This design was run with modified .lib files in place of the original ASAP7 PDK's. Gate delays, capacitances and power were changed (see the excerpt below), so these are not the results of the original ASAP7. The PDK's .lef, .gds and wire RC files are unchanged.

$ cat config.mk
export PLATFORM = asap7
export DESIGN_NAME = ascii_key_player
export DESIGN_NICKNAME = d
export VERILOG_FILES = /design/src/rtl/ascii_key_player.sv
export SDC_FILE = /design/constraint.sdc
export NUM_CORES = 1
export LEC_CHECK = 0
export ABC_AREA = 1
export BC_NLDM_LIB_FILES = /design/modified/asap7sc7p5t_AO_RVT_FF_nldm_211120.lib /design/modified/asap7sc7p5t_INVBUF_RVT_FF_nldm_220122.lib /design/modified/asap7sc7p5t_OA_RVT_FF_nldm_211120.lib /design/modified/asap7sc7p5t_SIMPLE_RVT_FF_nldm_211120.lib /design/modified/asap7sc7p5t_SEQ_RVT_FF_nldm_220123.lib
export BUFFER_PORTS_ARGS = -buffer_cell BUFx4_ASAP7_75t_R
export CAP_MARGIN = 20
export CORE_MARGIN = 1
export CORE_UTILIZATION = 61
export CORNER = BC
export CTS_BUF_LIST = BUFx4_ASAP7_75t_R
export DETAILED_ROUTE_END_ITERATION = 10
export GPL_TIMING_DRIVEN = 0
export PLACE_DENSITY = 0.95
export SKIP_LAST_GASP = 1
export SYNTH_ARGS = -nofsm -noshare
export SYNTH_HDL_FRONTEND = slang
export SYNTH_SLANG_ARGS = --single-unit
$ cat constraint.sdc
# times in ps, capacitances in fF
create_clock -name clk -period 310 [get_ports clk]
set_input_delay 62 -clock clk [delete_from_list [all_inputs] [get_ports clk]]
set_output_delay 62 -clock clk [all_outputs]
set_load 3 [all_outputs]
$ cat src/rtl/ascii_key_player.sv
// ascii_key_player: replays ASCII key codes as timed presses on four key lines
module ascii_key_player #(
    parameter int HOLD_CYCLES  = 4,
    parameter int GAP_CYCLES   = 2,
    parameter bit ACCEPT_LOWER = 1'b1
) (
    input  logic       clk,
    input  logic       rst,
    input  logic [7:0] code_in,
    input  logic       code_valid,
    output logic       code_ready,
    output logic       key_a,
    output logic       key_b,
    output logic       key_c,
    output logic       key_d,
    output logic       busy,
    output logic       err,
    output logic [7:0] err_code
);
    localparam int MAX_CYCLES = (HOLD_CYCLES > GAP_CYCLES) ? HOLD_CYCLES : GAP_CYCLES;
    localparam int CW = $clog2(MAX_CYCLES + 1);

    typedef enum logic [1:0] {IDLE, PRESS, GAP} state_t;

    state_t        state, state_n;
    logic [CW-1:0] cnt, cnt_n;
    logic [3:0]    keys, keys_n;
    logic          accept, legal, upper, lower;

    assign code_ready = (state == IDLE) && !rst;
    assign accept     = code_valid && code_ready;
    assign upper      = (code_in >= 8'h41) && (code_in <= 8'h44);
    assign lower      = (code_in >= 8'h61) && (code_in <= 8'h64);
    assign legal      = upper || (ACCEPT_LOWER && lower);
    assign {key_d, key_c, key_b, key_a} = keys;

    // next-state: the low two code bits (1,2,3,0) select key a..d in both cases
    always_comb begin
        state_n = state;
        cnt_n   = cnt;
        keys_n  = keys;
        case (state)
            IDLE: if (accept && legal) begin
                state_n = PRESS;
                cnt_n   = CW'(HOLD_CYCLES);
                keys_n  = 4'b0001 << (code_in[1:0] - 2'd1);
            end
            PRESS: if (cnt == CW'(1)) begin
                state_n = (GAP_CYCLES == 0) ? IDLE : GAP;
                cnt_n   = CW'(GAP_CYCLES);
                keys_n  = '0;
            end else cnt_n = cnt - CW'(1);
            GAP: if (cnt == CW'(1)) begin
                state_n = IDLE;
                cnt_n   = '0;
            end else cnt_n = cnt - CW'(1);
            default: state_n = IDLE;
        endcase
    end

    // state, key lines and status registers; reset drops everything at once
    always_ff @(posedge clk or posedge rst) begin
        if (rst) begin
            state    <= IDLE;
            cnt      <= '0;
            keys     <= '0;
            busy     <= 1'b0;
            err      <= 1'b0;
            err_code <= 8'h00;
        end else begin
            state <= state_n;
            cnt   <= cnt_n;
            keys  <= keys_n;
            busy  <= (state_n != IDLE);
            err   <= accept && !legal;
            if (accept && !legal) err_code <= code_in;
        end
    end
endmodule

$ cat asap7_excerpts/config.mk
# Some lines of asap7/config.mk
# The design's config.mk overrides what is set with ?=.
export DONT_USE_CELLS          = *x1p*_ASAP7* *xp*_ASAP7*
export DONT_USE_CELLS          += SDF* ICG*
export IO_PLACER_H             ?= M4
export IO_PLACER_V             ?= M5
export PLACE_DENSITY ?= 0.60
export MIN_ROUTING_LAYER       ?= M2
export MIN_CLK_ROUTING_LAYER   ?= M4
export MAX_ROUTING_LAYER       ?= M7
$ cat asap7_excerpts/tech.lef
# Some lines of asap7/lef/asap7_tech_1x_201209.lef
LAYER M2
  TYPE ROUTING ;
  DIRECTION HORIZONTAL ;
  WIDTH 0.018 ;
  PITCH 0.045 0.036 ;
END M2
LAYER M3
  TYPE ROUTING ;
  DIRECTION VERTICAL ;
  PITCH 0.036 ;
  WIDTH 0.018 ;
END M3
LAYER M4
  TYPE ROUTING ;
  DIRECTION HORIZONTAL ;
  PITCH 0.048 ;
  WIDTH 0.024 ;
END M4
LAYER M5
  TYPE ROUTING ;
  DIRECTION VERTICAL ;
  PITCH 0.048 ;
  WIDTH 0.024 ;
END M5
LAYER M6
  TYPE ROUTING ;
  DIRECTION HORIZONTAL ;
  PITCH 0.064 ;
  WIDTH 0.032 ;
END M6
LAYER M7
  TYPE ROUTING ;
  DIRECTION VERTICAL ;
  PITCH 0.064 ;
  WIDTH 0.032 ;
  TYPE ROUTING ;
  DIRECTION VERTICAL ;
END M7
# Some lines of asap7/lef/asap7sc7p5t_28_R_1x_220121a.lef
SITE asap7sc7p5t
  CLASS CORE ;
  SIZE 0.054 BY 0.270 ;
END asap7sc7p5t
$ cat asap7_excerpts/setRC.tcl
# Some lines of asap7/setRC.tcl
# Resistance in kohm and capacitance in fF, per um of wire. Final timing uses extracted values instead.
set_layer_rc -layer M2 -resistance 4.62311E-02 -capacitance 1.84542E-01
set_layer_rc -layer M3 -resistance 3.63251E-02 -capacitance 1.53955E-01
set_layer_rc -layer M4 -resistance 2.03083E-02 -capacitance 1.89434E-01
set_layer_rc -layer M5 -resistance 1.93005E-02 -capacitance 1.71593E-01
set_layer_rc -layer M6 -resistance 1.18619E-02 -capacitance 1.76146E-01
set_layer_rc -layer M7 -resistance 1.25311E-02 -capacitance 1.47030E-01
set_wire_rc -signal -resistance 3.23151E-02 -capacitance 1.73323E-01
set_wire_rc -clock -resistance 5.13971E-02 -capacitance 1.44549E-01
$ cat asap7_excerpts/modified/cells.lib
/* modified .lib (not the original values) */
/* An excerpt, not the whole library; the values are the modified ones that the flow read. It holds,
   for a selection of cell families, the type with the most instances after synthesis (run 1). Some
   cells of the worst setup path after synthesis (run 1) are included. Delay tables are given for
   some arcs of that path, cut to the rows and columns near its slews and loads. Where several
   tables fit an arc's edges, the slowest sets its delay; tables that set no delay on this path are
   left out. Further tables are examples, with their first few index points only. Units and nominal
   conditions, the same in each file, are given once. Everything else is left out. */
/* /design/modified/asap7sc7p5t_AO_RVT_FF_nldm_211120.lib (modified) */
library (asap7sc7p5t_AO_RVT_FF_nldm_211120) {
  delay_model : table_lookup;
  capacitive_load_unit (1,ff);
  leakage_power_unit : "1pW";
  time_unit : "1ps";
  voltage_unit : "1V";
  nom_voltage : 0.77;
  lu_table_template (delay_template_7x7_x1) {
    variable_1 : input_net_transition;
    variable_2 : total_output_net_capacitance;
  }
  cell (AO21x1_ASAP7_75t_R) {
    area : 0.08748;
    leakage_power () {
      value : 94.3174;
    }
    pin (Y) {
      direction : output;
      function : "(A1 * A2) + (B)";
      max_capacitance : 46.08;
      timing () {
        related_pin : "A1";
        timing_sense : positive_unate;
        timing_type : combinational;
        cell_rise (delay_template_7x7_x1) {
          index_1 ("5, 10, 20");
          index_2 ("0.72, 1.44");
          values ( \
            "14.0283, 16.6162", \
            "15.0271, 17.6193", \
            "16.6809, 19.3205" \
          );
        }
      }
    }
    pin (A1) {
      direction : input;
      capacitance : 0.706809;
    }
    pin (A2) {
      direction : input;
      capacitance : 0.722957;
    }
    pin (B) {
      direction : input;
      capacitance : 0.723288;
    }
  }
}
/* /design/modified/asap7sc7p5t_INVBUF_RVT_FF_nldm_220122.lib (modified) */
library (asap7sc7p5t_INVBUF_RVT_FF_nldm_211120) {
  lu_table_template (delay_template_7x7_x1) {
    variable_1 : input_net_transition;
    variable_2 : total_output_net_capacitance;
  }
  cell (BUFx12f_ASAP7_75t_R) {
    area : 0.26244;
    leakage_power () {
      value : 621.013;
    }
    pin (Y) {
      direction : output;
      function : "A";
      max_capacitance : 368.64;
      timing () {
        related_pin : "A";
        timing_sense : positive_unate;
        timing_type : combinational;
        cell_rise (delay_template_7x7_x1) {
          index_1 ("20, 40");
          index_2 ("11.52, 23.04");
          values ( \
            "12.8882, 15.2429", \
            "15.4002, 17.7947" \
          );
        }
      }
    }
    pin (A) {
      direction : input;
      capacitance : 2.91396;
    }
  }
  cell (INVx1_ASAP7_75t_R) {
    area : 0.04374;
    leakage_power () {
      value : 48.5981;
    }
    pin (Y) {
      direction : output;
      function : "!A";
      max_capacitance : 46.08;
    }
    pin (A) {
      direction : input;
      capacitance : 0.752088;
    }
  }
  cell (INVx2_ASAP7_75t_R) {
    area : 0.05832;
    pin (Y) {
      direction : output;
      function : "!A";
      max_capacitance : 92.16;
      timing () {
        related_pin : "A";
        timing_sense : negative_unate;
        timing_type : combinational;
        cell_fall (delay_template_7x7_x1) {
          index_1 ("5, 10, 20, 40, 80");
          index_2 ("2.88, 5.76, 11.52, 23.04");
          values ( \
            "6.14238, 9.49321, 16.1472, 29.3164", \
            "7.62326, 11.045, 17.7153, 30.8793", \
            "9.74719, 14.0095, 20.8002, 34.019", \
            "12.5015, 18.1926, 26.7147, 40.4447", \
            "15.7897, 23.3536, 35.0025, 52.3058" \
          );
        }
      }
    }
    pin (A) {
      direction : input;
      capacitance : 1.4525;
    }
  }
}
/* /design/modified/asap7sc7p5t_OA_RVT_FF_nldm_211120.lib (modified) */
library (asap7sc7p5t_OA_RVT_FF_nldm_211120) {
  lu_table_template (delay_template_7x7_x1) {
    variable_1 : input_net_transition;
    variable_2 : total_output_net_capacitance;
  }
  power_lut_template (power_template_7x7_x1) {
    variable_1 : input_transition_time;
    variable_2 : total_output_net_capacitance;
  }
  cell (OAI21x1_ASAP7_75t_R) {
    area : 0.11664;
    leakage_power () {
      value : 126.373;
    }
    pin (Y) {
      direction : output;
      function : "(!A1 * !A2) + (!B)";
      max_capacitance : 46.08;
      timing () {
        related_pin : "B";
        timing_sense : negative_unate;
        timing_type : combinational;
        when : "(!A1 * A2)";
        cell_rise (delay_template_7x7_x1) {
          index_1 ("5, 10, 20");
          index_2 ("0.72, 1.44");
          values ( \
            "3.02525, 3.71458", \
            "3.86614, 4.74193", \
            "5.03117, 6.22238" \
          );
        }
      }
      internal_power () {
        related_pin : "B";
        when : "(!A1 * A2)";
        rise_power (power_template_7x7_x1) {
          index_1 ("5, 10, 20");
          index_2 ("0.72, 1.44");
          values ( \
            "0.430398, 0.43872", \
            "0.420427, 0.425449", \
            "0.420546, 0.424357" \
          );
        }
      }
    }
    pin (A1) {
      direction : input;
      capacitance : 1.38792;
    }
    pin (A2) {
      direction : input;
      capacitance : 1.20839;
    }
    pin (B) {
      direction : input;
      capacitance : 1.54436;
    }
  }
}
/* /design/modified/asap7sc7p5t_SIMPLE_RVT_FF_nldm_211120.lib (modified) */
library (asap7sc7p5t_SIMPLE_RVT_FF_nldm_250407) {
  lu_table_template (delay_template_7x7) {
    variable_1 : input_net_transition;
    variable_2 : total_output_net_capacitance;
  }
  power_lut_template (power_template_7x7) {
    variable_1 : input_transition_time;
    variable_2 : total_output_net_capacitance;
  }
  cell (AND3x1_ASAP7_75t_R) {
    area : 0.08748;
    cell_leakage_power : 47.0721;
    leakage_power () {
      value : 47.0721;
    }
    pin (Y) {
      direction : output;
      function : "(A * B * C)";
      max_capacitance : 46.08;
      timing () {
        related_pin : "A";
        timing_sense : positive_unate;
        timing_type : combinational;
        cell_rise (delay_template_7x7) {
          index_1 ("5, 10, 20");
          index_2 ("0.72, 1.44");
          values ( \
            "11.7051, 13.6075", \
            "12.6383, 14.5301", \
            "14.488, 16.3897" \
          );
        }
      }
    }
    pin (A) {
      direction : input;
      capacitance : 0.849319;
    }
    pin (B) {
      direction : input;
      capacitance : 0.796181;
    }
    pin (C) {
      direction : input;
      capacitance : 0.839042;
    }
  }
  cell (NAND2x1_ASAP7_75t_R) {
    area : 0.08748;
    cell_leakage_power : 75.9437;
    leakage_power () {
      value : 75.9437;
    }
    pin (Y) {
      direction : output;
      function : "(!A) + (!B)";
      max_capacitance : 46.08;
      internal_power () {
        related_pin : "B";
        rise_power (power_template_7x7) {
          index_1 ("5, 10, 20");
          index_2 ("0.72, 1.44");
          values ( \
            "0.269352, 0.294488", \
            "0.245665, 0.267473", \
            "0.237291, 0.250337" \
          );
        }
      }
    }
    pin (A) {
      direction : input;
      capacitance : 1.30557;
    }
    pin (B) {
      direction : input;
      capacitance : 1.30747;
    }
  }
  cell (NAND2x2_ASAP7_75t_R) {
    area : 0.1458;
    pin (Y) {
      direction : output;
      function : "(!A) + (!B)";
      max_capacitance : 92.16;
      timing () {
        related_pin : "A";
        timing_sense : negative_unate;
        timing_type : combinational;
        cell_rise (delay_template_7x7) {
          index_1 ("10, 20");
          index_2 ("11.52, 23.04");
          values ( \
            "18.435, 30.6825", \
            "21.212, 33.4831" \
          );
        }
      }
      timing () {
        related_pin : "B";
        timing_sense : negative_unate;
        timing_type : combinational;
        cell_fall (delay_template_7x7) {
          index_1 ("5, 10, 20");
          index_2 ("1.44, 2.88");
          values ( \
            "4.15669, 5.39262", \
            "5.06943, 6.5502", \
            "6.1311, 8.08624" \
          );
        }
      }
    }
    pin (A) {
      direction : input;
      capacitance : 2.5399;
    }
    pin (B) {
      direction : input;
      capacitance : 2.68833;
    }
  }
  cell (NAND3x1_ASAP7_75t_R) {
    area : 0.16038;
    pin (Y) {
      direction : output;
      function : "(!A) + (!B) + (!C)";
      max_capacitance : 46.08;
      timing () {
        related_pin : "B";
        timing_sense : negative_unate;
        timing_type : combinational;
        cell_rise (delay_template_7x7) {
          index_1 ("40, 80");
          index_2 ("1.44, 2.88, 5.76");
          values ( \
            "17.1548, 21.1986, 27.9543", \
            "23.3272, 28.6595, 37.3853" \
          );
        }
      }
    }
    pin (A) {
      direction : input;
      capacitance : 1.71902;
    }
    pin (B) {
      direction : input;
      capacitance : 1.67217;
    }
    pin (C) {
      direction : input;
      capacitance : 1.61343;
    }
  }
  cell (NOR2x1_ASAP7_75t_R) {
    area : 0.08748;
    cell_leakage_power : 65.1395;
    leakage_power () {
      value : 65.1395;
    }
    pin (Y) {
      direction : output;
      function : "(!A * !B)";
      max_capacitance : 46.08;
      timing () {
        related_pin : "A";
        timing_sense : negative_unate;
        timing_type : combinational;
        cell_rise (delay_template_7x7) {
          index_1 ("5, 10, 20");
          index_2 ("0.72, 1.44");
          values ( \
            "7.61952, 9.74092", \
            "8.98815, 11.1773", \
            "10.7514, 13.3614" \
          );
        }
      }
    }
    pin (A) {
      direction : input;
      capacitance : 1.00228;
    }
    pin (B) {
      direction : input;
      capacitance : 1.01585;
    }
  }
  cell (TIEHIx1_ASAP7_75t_R) {
    area : 0.04374;
    cell_leakage_power : 0.942682;
    leakage_power () {
      value : 0.942682;
    }
    pin (H) {
      direction : output;
      function : "1";
    }
  }
  cell (XOR2x2_ASAP7_75t_R) {
    area : 0.16038;
    cell_leakage_power : 127.753;
    leakage_power () {
      value : 127.753;
    }
    pin (Y) {
      direction : output;
      function : "(A * !B) + (!A * B)";
      max_capacitance : 92.16;
      timing () {
        related_pin : "A";
        timing_sense : non_unate;
        timing_type : combinational;
        cell_rise (delay_template_7x7) {
          index_1 ("5, 10");
          index_2 ("1.44, 2.88");
          values ( \
            "23.7056, 26.3587", \
            "25.2114, 27.8687" \
          );
        }
      }
    }
    pin (A) {
      direction : input;
      capacitance : 1.30453;
    }
    pin (B) {
      direction : input;
      capacitance : 1.41708;
    }
  }
}
/* /design/modified/asap7sc7p5t_SEQ_RVT_FF_nldm_220123.lib (modified) */
library (asap7sc7p5t_SEQ_RVT_FF_nldm_220123) {
  lu_table_template (delay_template_7x7) {
    variable_1 : input_net_transition;
    variable_2 : total_output_net_capacitance;
  }
  power_lut_template (passive_power_template_7x1) {
    variable_1 : input_transition_time;
  }
  cell (DFFASRHQNx1_ASAP7_75t_R) {
    area : 0.37908;
    leakage_power () {
      value : 139.19;
    }
    pin (QN) {
      direction : output;
      function : "IQN";
      max_capacitance : 46.08;
      timing () {
        related_pin : "CLK";
        timing_sense : non_unate;
        timing_type : rising_edge;
        cell_rise (delay_template_7x7) {
          index_1 ("5, 10, 20");
          index_2 ("0.72, 1.44, 2.88");
          values ( \
            "25.8607, 28.3331, 32.4138", \
            "26.9213, 29.4007, 33.4834", \
            "28.8168, 31.2964, 35.3788" \
          );
        }
      }
    }
    pin (CLK) {
      direction : input;
      capacitance : 0.633972;
      internal_power () {
        when : "(!D * !RESETN * !SETN * !QN)";
        rise_power (passive_power_template_7x1) {
          index_1 ("5, 10");
          values ( \
            "0.311085, 0.306584" \
          );
        }
      }
    }
    pin (D) {
      direction : input;
      capacitance : 0.785521;
    }
    pin (RESETN) {
      direction : input;
      capacitance : 1.01167;
    }
    pin (SETN) {
      direction : input;
      capacitance : 1.46722;
    }
    ff (IQN,IQNN) {
      clear : "!SETN";
      clocked_on : "CLK";
      next_state : "!D";
      preset : "!RESETN";
    }
  }
}
Results with the modified .lib:
# [Word level (Yosys, flattened, before mapping)]
# Index checks and enable logic that the tools add are counted.
[totals] register_bits=19 input_bits=11 word_cells=44
[classes] addsub=2 magnitude_cmp=4 eq_ne=5 n_shift=1 mux=11 reduce_logical=15
[op_table] operator="8-bit by 7-bit greater-or-equal comparator with 1-bit output, second input constant" count=2
[op_table] operator="8-bit by 7-bit <= comparator with 1-bit output, second input constant" count=2
[op_table] operator="3-bit two-way mux" count=3
[op_table] operator="3-bit case mux with 3 select lines" count=1
[op_table] operator="4-bit two-way mux" count=2
[op_table] operator="4-bit case mux with 2 select lines" count=1
[op_table] operator="1-bit logical AND" count=6
[op_table] operator="2-bit two-way mux" count=3
[op_table] operator="2-bit case mux with 3 select lines" count=1
[op_table] operator="2-bit nonzero test" count=2
[op_table] operator="1-bit by 2-bit << shifter with 4-bit output, first input constant" count=1
[op_table] operator="3-bit by 1-bit == test with 1-bit output, second input constant" count=1
[op_table] operator="3-bit AND reduction" count=1
[op_table] operator="3-bit nonzero test" count=1
[op_table] operator="3-bit by 1-bit subtractor with 3-bit output, second input constant" count=1
[op_table] operator="2-bit by 1-bit == test with 1-bit output, second input constant" count=1
[op_table] operator="2-bit == test, second input constant" count=1
[op_table] operator="1-bit zero test" count=2
[op_table] operator="2-bit zero test" count=1
[op_table] operator="2-bit by 1-bit inequality test with 1-bit output, second input constant" count=1
[op_table] operator="2-bit inequality test, second input constant" count=1
[op_table] operator="2-bit AND reduction" count=1
[op_table] operator="2-bit by 1-bit subtractor with 2-bit output, second input constant" count=1
[op_table] operator="1-bit logical OR" count=1

# [Depth between registers and ports, before layout]
# Gate-level depths: netlist (run 1).
[depth] ltp_word=7 ltp_mapped=8 ltp_nobuf=7

# [Worst setup path after synthesis (run 1)]
# No wires, ideal clock.
[synth_timing] kind="input-to-reg" from="input port rst" to="register err_code[4]" arrival_ps=170.2 path_slack_ps=129.5 path_stages=7 cell_sequence="INVx2 NAND3x1 INVx2 NAND2x2 BUFx12f NAND2x2 OAI21x1"
[synth_via] elab_chain_cells=4
[synth_lines] element="start: declaration" line_no="8" source="input logic rst,"
[synth_lines] element="1-bit zero test (no source line)"
[synth_lines] element="1-bit logical AND" line_no="30" source="assign code_ready = (state == IDLE) && !rst;"
[synth_lines] element="1-bit logical AND" line_no="31" source="assign accept = code_valid && code_ready;"
[synth_lines] element="1-bit logical AND" line_no="76" source="if (accept && !legal) err_code <= code_in;"
[synth_lines] element="end signal: assignment" line_no="76"
[synth_lines] element="end: declaration" line_no="18" source="output logic [7:0] err_code"
# No other way between the ends.
# A chain may end at the register's enable or synchronous reset.

# [Final worst setup path (run 1)]
[layout_timing] from="input port rst" to="output port code_ready"
[layout_via] elab_chain_cells=2
[layout_lines] element="1-bit zero test (no source line)"
[layout_lines] element="1-bit logical AND" line_no="30"
[layout_lines] element="end: declaration" line_no="11" source="output logic code_ready,"
# No other way between the ends.

# [The excerpt's cells in the synthesized netlist (run 1)]
[synth_cell_usage] cell="INVx1" count=25 total_area_um2=1.094
[synth_cell_usage] cell="DFFASRHQNx1" count=19 total_area_um2=7.203
[synth_cell_usage] cell="OAI21x1" count=18 total_area_um2=2.100
[synth_cell_usage] cell="NAND2x1" count=13 total_area_um2=1.137
[synth_cell_usage] cell="AND3x1" count=6 total_area_um2=0.525
[synth_cell_usage] cell="INVx2" count=6 total_area_um2=0.350
[synth_cell_usage] cell="NAND2x2" count=3 total_area_um2=0.437
[synth_cell_usage] cell="NOR2x1" count=3 total_area_um2=0.262
[synth_cell_usage] cell="NAND3x1" count=2 total_area_um2=0.321
[synth_cell_usage] cell="XOR2x2" count=2 total_area_um2=0.321
[synth_cell_usage] cell="AO21x1" count=2 total_area_um2=0.175
[synth_cell_usage] cell="BUFx12f" count=1 total_area_um2=0.262
[synth_cell_usage] cell="TIEHIx1" count=1 total_area_um2=0.044
[synth_cell_usage] cell="other types (9)" count=14 total_area_um2=1.633
[synth_cell_usage] cell="all cells" count=115 total_area_um2=15.863

# [Slew, load and delay along the worst setup path after synthesis (run 1)]
# No wires, ideal clock.
[synth_launch] kind="input-to-reg" input_arrival_ps=62.0
[synth_path_arcs] cell="INVx2" pins="A->Y" edge_in_out="rise->fall" input_transition_ps=0.0 load_cap_fF=21.63 cell_delay_ps=26.1
[synth_path_arcs] cell="NAND3x1" pins="B->Y" edge_in_out="fall->rise" input_transition_ps=53.8 load_cap_fF=3.91 cell_delay_ps=26.4
[synth_path_arcs] cell="INVx2" pins="A->Y" edge_in_out="rise->fall" input_transition_ps=31.2 load_cap_fF=3.25 cell_delay_ps=11.9
[synth_path_arcs] cell="NAND2x2" pins="A->Y" edge_in_out="fall->rise" input_transition_ps=14.7 load_cap_fF=12.05 cell_delay_ps=20.3
[synth_path_arcs] cell="BUFx12f" pins="A->Y" edge_in_out="rise->rise" input_transition_ps=33.4 load_cap_fF=13.79 cell_delay_ps=15.0
[synth_path_arcs] cell="NAND2x2" pins="B->Y" edge_in_out="rise->fall" input_transition_ps=9.0 load_cap_fF=1.54 cell_delay_ps=5.0
[synth_path_arcs] cell="OAI21x1" pins="B->Y" edge_in_out="fall->rise" input_transition_ps=6.5 load_cap_fF=0.79 cell_delay_ps=3.4
[synth_capture] arrival_ps=170.2 required_time_ps=299.7 path_slack_ps=129.5

Results with the modified .lib:
==> flow_summary.json, run 1 <==
{
  "min_period_ps": 208,
  "hold_class": "reg -> reg",
  "dp_cells": 194,
  "fp-row-count": 18,
  "async_flop_share_pct": 100,
  "dp.final_hpwl_um": 220,
  "timing.rr.end": "err_code[4]",
  "fp.dieH_um": 7.10,
  "grt-ovfl-total": 0,
  "rr_startpoint": "state[1]",
  "hold_violations": 0,
  "period_share_pct": 67.0,
  "root_buffer": "BUFx4",
  "cts_buffers": 3,
  "portBuffers": 25,
  "fillers": 103,
  "finalSetupTns_ps": 0,
  "p_leak_nw": 11.1,
  "maxCapViolations": 0,
  "slew_viol_final": 0,
  "arrival_ps": 146,
  "synthDistinctLibCells": 22,
  "vdd_drop_max_mv": 9.16,
  "min_path_cells": 1,
  "postCtsSetupBuffers": 0,
  "drc": 0,
  "initial_core_util_pct": 65.0,
  "clk_pin_slew_ps": 13,
  "ys_top_cells_by_count": "25 x INVx1, 19 x DFFASRHQNx1, 18 x OAI21x1",
  "finalWorstSetupSlack_ps": 102,
  "slew_headroom_pct": 74.0,
  "grt_pass1_wl_um": 469,
  "ctsResizeCount": 0,
  "die_w_um": 7.10,
  "grt_start_max_net_pins": 22,
  "cts_max_level": 1,
  "synth_area_leaders": "DFFASRHQNx1 45%, OAI21x1 13%, NAND2x1 7.2%",
  "syn_area_um2": 15.9,
  "drt_iter0_drc": 6,
  "power.internal_mw": 0.215,
  "drt_pass1_iterations": 2,
  "fin_nets": 174,
  "synth_flop_cell": "DFFASRHQNx1",
  "p_seq_share_pct": 36.5,
  "grt_usage_pct": 7.42,
  "switchingPower_mw": 0.172,
  "stdcell_area_um2": 20.7,
  "min_from": "keys[2]",
  "combinationalPowerShare_pct": 50.0,
  "rrSetupSlack_ps": 166,
  "swShare_pct": 44.4,
  "clkPwrFrac_pct": 13.5,
  "synth_most_common_cell": "INVx1",
  "status": "finished clean",
  "gp_congestion": 0.507,
  "crit_required_ps": 248,
  "reg2reg_depth": 7,
  "insertion_delay_ps": 28,
  "pin_count": 26,
  "cts.sinks": 19,
  "core_area_um2": 24.4,
  "wire_per_inst_um": 1.37,
  "tightest_slew_ps": 83.2,
  "worst-setup-path-type": "in -> out",
  "place_area_um2": 20.3,
  "wl_um": 272,
  "areaGrowthSynthToFinish_pct": 30.2,
  "avgSynthCellArea_um2": 0.138,
  "finClkSkew_ps": 1.54,
  "num_vias": 1077,
  "antenna_left": 0,
  "dp_slack_ps": 102,
  "fmax_mhz": 4810,
  "final-setup-viol-count": 0,
  "synth_top_area_share_pct": 45.4,
  "clock_path_buffers": 2,
  "cp-start-kind": "input pin",
  "cts_tree": "built",
  "layout.cells.non_filler": 198,
  "powerDensity_nw_per_um2": 18700,
  "rsz0062_at_grt": "no",
  "diodes": 0,
  "layout-drive-gt1-share_pct": 32.7,
  "min_to": "keys[2]",
  "endpoint_kind": "output pin",
  "synthCells": 115,
  "vias_per_cell": 5.44,
  "hold_buffers": 0,
  "seq_area_frac_synth_pct": 45.4,
  "die_area_um2": 50.4,
  "yosys_warnings": 1,
  "synth-seq-cells": 19,
  "crit_path_max_fanout": 21,
  "hold_slack_ps": 26.9,
  "yosys.area.top_type": "DFFASRHQNx1",
  "grt_pass1_vias": 1122
}
==> how the worst max path moves through the flow <==
stage	cells past startpoint	endpoint	start
finish	4	code_ready	rst
global route	4	code_ready	rst
CTS	4	code_ready	rst
detailed placement	8	err_code[4]	rst
global placement	4	code_ready	rst
floorplan	7	err_code[4]	rst
==> power groups by stage <==
stage	Combinational [mW]	Sequential (mW)	Clock, mW
6_report	0.193	0.141	0.0522
5_1_grt	0.202	0.143	0.0553
4_1_cts	0.195	0.142	0.0527
3_5_place_dp	0.193	0.143	0
3_3_place_gp	0.190	0.142	0
2_1_floorplan	0.149	0.140	0
==> cells in the final DEF (no fill, tap or decap) <==
master / instances
NAND2x1: 13
AO21x1: 2
NOR3x1: 1
XOR2x2: 2
AND3x2: 2
TIEHIx1: 19
OAI22x1: 1
INVx1: 25
BUFx4: 29
INVx4: 1
AND3x1: 6
OA31x2: 1
DFFASRHQNx1: 19
NAND3x1: 2
AND2x2: 3
OA21x2: 2
AND3x4: 1
OAI21x1: 18
NOR2x1: 3
INVx3: 2
INVx2: 6
BUFx12f: 1
NAND2x2: 3
==> final cells by class <==
cell class | instances | area (µm²) | area share, %
Buffer | 1 | 0.262 | 1.27
Timing Repair Buffer | 25 | 2.55 | 12.4
Tap cell | 36 | 1.05 | 5.08
Tie cell | 19 | 0.831 | 4.02
Sequential cell | 19 | 7.20 | 34.9
Inverter | 34 | 1.68 | 8.12
Multi-Input combinational cell | 60 | 6.68 | 32.3
Clock buffer | 4 | 0.408 | 1.98
==> worst max-delay path, stage by stage <==
cell and delay (ps):
BUFx4 12, INVx2 33, AND3x1 21, BUFx4 14
==> sequential cells by signal (all words and copies together), names as in the netlist <==
name	cells
err_code	8
keys	4
cnt	3
state	2
busy	1
err	1
==> logic make-up after synthesis <==
family / synth area share (%)
buf+inv: 12.2
xor+xnor: 2.02
simple gates: 22.2
flops: 45.4
other cells: 0.276
compound gates: 17.9
==> routing by layer <==
metal	vias up	GRT usage (%)	routed length [µm]
M4	28	3.17	29
M1	421	-	-
M2	553	14.4	86
M6	0	0	0
M3	75	14.5	137
M7	-	0	0
M5	0	4.61	18
==> per-stage QoR <==
step / total power [mW] / util [%]
2_1_floorplan: 0.290 / -
5_1_grt: 0.400 / 84.6
6_report: 0.387 / 84.6
3_5_place_dp: 0.337 / 83.0
4_1_cts: 0.389 / 84.6
3_3_place_gp: 0.332 / 83.0
Note: power is estimated with default switching activity, not from simulation.
==> inputs of run 2 (changes only) <==
CORE_UTILIZATION = 51   (was 61)
PLACE_DENSITY = 0.91   (was 0.95)
clock period = 175 ps   (was 310 ps; I/O delays follow)
Results with the modified .lib:
==> run 2 against run 1 <==
Against the previous run: final area grew 0.56%; via count shrank 4.4%; sequential share of layout area shrank 0.20 points; clock skew shrank 0.28 ps; non-clock buffer count is the same; utilization shrank 15 points; global-route usage shrank 1.4 points; critical path type is now in -> reg; largest cell class unchanged.
==> flow_summary.json, run 2 (synthesized netlist as in run 1, its figures left out) <==
{
  "num_vias": 1030,
  "drc": 0,
  "cts.sinks": 19,
  "insertion_delay_ps": 28,
  "wire_per_inst_um": 1.27,
  "place_area_um2": 20.4,
  "crit_required_ps": 193,
  "hold_violations": 0,
  "wl_um": 256,
  "tightest_slew_ps": 84.0,
  "top_register": "err_code",
  "m2_length_um": 87,
  "timing.critical_path.buf_inv": 4,
  "dp.final_hpwl_um": 212,
  "grt_usage_pct": 6.05,
  "rrSetupSlack_ps": 32,
  "m4_length_um": 19,
  "dp_cells": 198,
  "hold_class": "in -> reg",
  "layout-drive-gt1-share_pct": 32.7,
  "finalWorstSetupSlack_ps": 18.5,
  "rr_startpoint": "state[1]",
  "grt_pass1_wl_um": 447,
  "fp-row-count": 20,
  "pin_count": 26,
  "drt_iter0_drc": 10,
  "arrival_ps": 175,
  "die_area_um2": 57.4,
  "min_path_cells": 3,
  "largest_reg_flops": 8,
  "stdcell_area_um2": 20.8,
  "worst-setup-path-type": "in -> reg",
  "cp-start-kind": "input pin",
  "vias_per_cell": 5.10,
  "powerDensity_nw_per_um2": 32900,
  "cts_buffers": 3,
  "clock_path_buffers": 2,
  "rsz0062_at_grt": "no",
  "grt_pass1_vias": 1080,
  "final-setup-viol-count": 0,
  "timing.rr.end": "err_code[4]",
  "cts_tree": "built",
  "die_w_um": 7.58,
  "fin_nets": 174,
  "utilization_pct": 69.9,
  "cp_slowest_cell": "NAND3x1",
  "slowest_delay_ps": 32,
  "slew_viol_final": 0,
  "period_share_pct": 89.4,
  "slew_headroom_pct": 73.8,
  "reg2reg_depth": 7,
  "layout.cells.non_filler": 202,
  "clk_pin_slew_ps": 13,
  "vdd_drop_max_mv": 14.3,
  "min_to": "err_code[7]",
  "final_cell_mix": "29 x BUFx4, 25 x INVx1, 19 x DFFASRHQNx1, 19 x TIEHIx1, 18 x OAI21x1",
  "p_leak_nw": 11.1,
  "portBuffers": 25,
  "fp.dieH_um": 7.58,
  "grt-ovfl-total": 0,
  "diodes": 0,
  "initial_core_util_pct": 53.3,
  "ctsResizeCount": 0,
  "dp_slack_ps": -6.10,
  "postCtsSetupBuffers": 0,
  "min_period_ps": 156,
  "cp_top_family": "buffers and inverters",
  "top_regs": "err_code: 8 flops, keys: 4 flops, cnt: 3 flops",
  "min_from": "code_in[7]",
  "antenna_left": 0,
  "final_common_cell": "BUFx4",
  "finClkSkew_ps": 1.26,
  "core_area_um2": 29.7,
  "root_buffer": "BUFx4",
  "m3_length_um": 133,
  "grt_start_max_net_pins": 22,
  "fmax_mhz": 6390,
  "crit_path_max_fanout": 21,
  "hold_slack_ps": 19.8,
  "drt_pass1_iterations": 3,
  "hold_buffers": 0,
  "gp_congestion": 0.492,
  "status": "finished clean",
  "cts_max_level": 1,
  "areaGrowthSynthToFinish_pct": 31.0,
  "maxCapViolations": 0,
  "endpoint_kind": "flop",
  "critical_path.cell_chain": "BUFx4, INVx2, NAND3x1, INVx2, NAND2x2, BUFx12f, NAND2x2, OAI21x1"
}
-- run 2: cell counts in the layout (fill, tap and decap cells not counted) --
Identical to the previous run, type by type.
-- run 2: how the worst max path moves through the flow --
stage	startpoint	endpoint	slack [ps]	cells after the start
after global routing	rst	err_code[4]	15	8
after floorplan	rst	err_code[4]	22	7
final	rst	err_code[4]	19	8
after global placement	rst	err_code[4]	-5	8
after CTS	rst	code_ready	21	4
after detailed placement	rst	err_code[4]	-6	8
-- run 2: worst reg2reg max path, stage delays in order (launching register included) --
cell and delay (ps):
DFFASRHQNx1 40, AND2x2 17, NAND3x1 14, INVx2 14
NAND2x2 22, BUFx12f 16, NAND2x2 6, OAI21x1 3
-- run 2: final cells by class --
class / instances / area (µm²)
Clock buffer: 4 / 0.408
Tie cell: 19 / 0.831
Timing Repair Buffer: 25 / 2.55
Inverter: 34 / 1.68
Fill cell: 142 / 8.97
Buffer: 1 / 0.262
Multi-Input combinational cell: 60 / 6.68
Sequential cell: 19 / 7.20
Tap cell: 40 / 1.17
-- run 2: per-stage QoR --
step | power [mW] | setup TNS (ps)
global placement | 0.588 | -4.68
finish | 0.684 | 0
global route | 0.708 | 0
floorplan | 0.514 | 0
CTS | 0.688 | 0
detailed placement | 0.595 | -6.10
-- run 2: report_power, final --
group | total [mW] | internal, mW | switching, mW
logic | 0.340 | 0.141 | 0.199
registers | 0.250 | 0.205 | 0.0450
clock network | 0.0941 | 0.0352 | 0.0589
-- run 2: layer usage --
| metal | part of all wire, % | vias to the layer above | GRT usage, % |
|---|---|---|---|
| M1 | - | 421 | - |
| M6 | 0 | 0 | 0 |
| M2 | 34 | 541 | 11.3 |
| M4 | 7.4 | 21 | 2.14 |
| M5 | 6.3 | 0 | 3.13 |
| M7 | 0 | - | 0 |
| M3 | 52 | 47 | 13.0 |
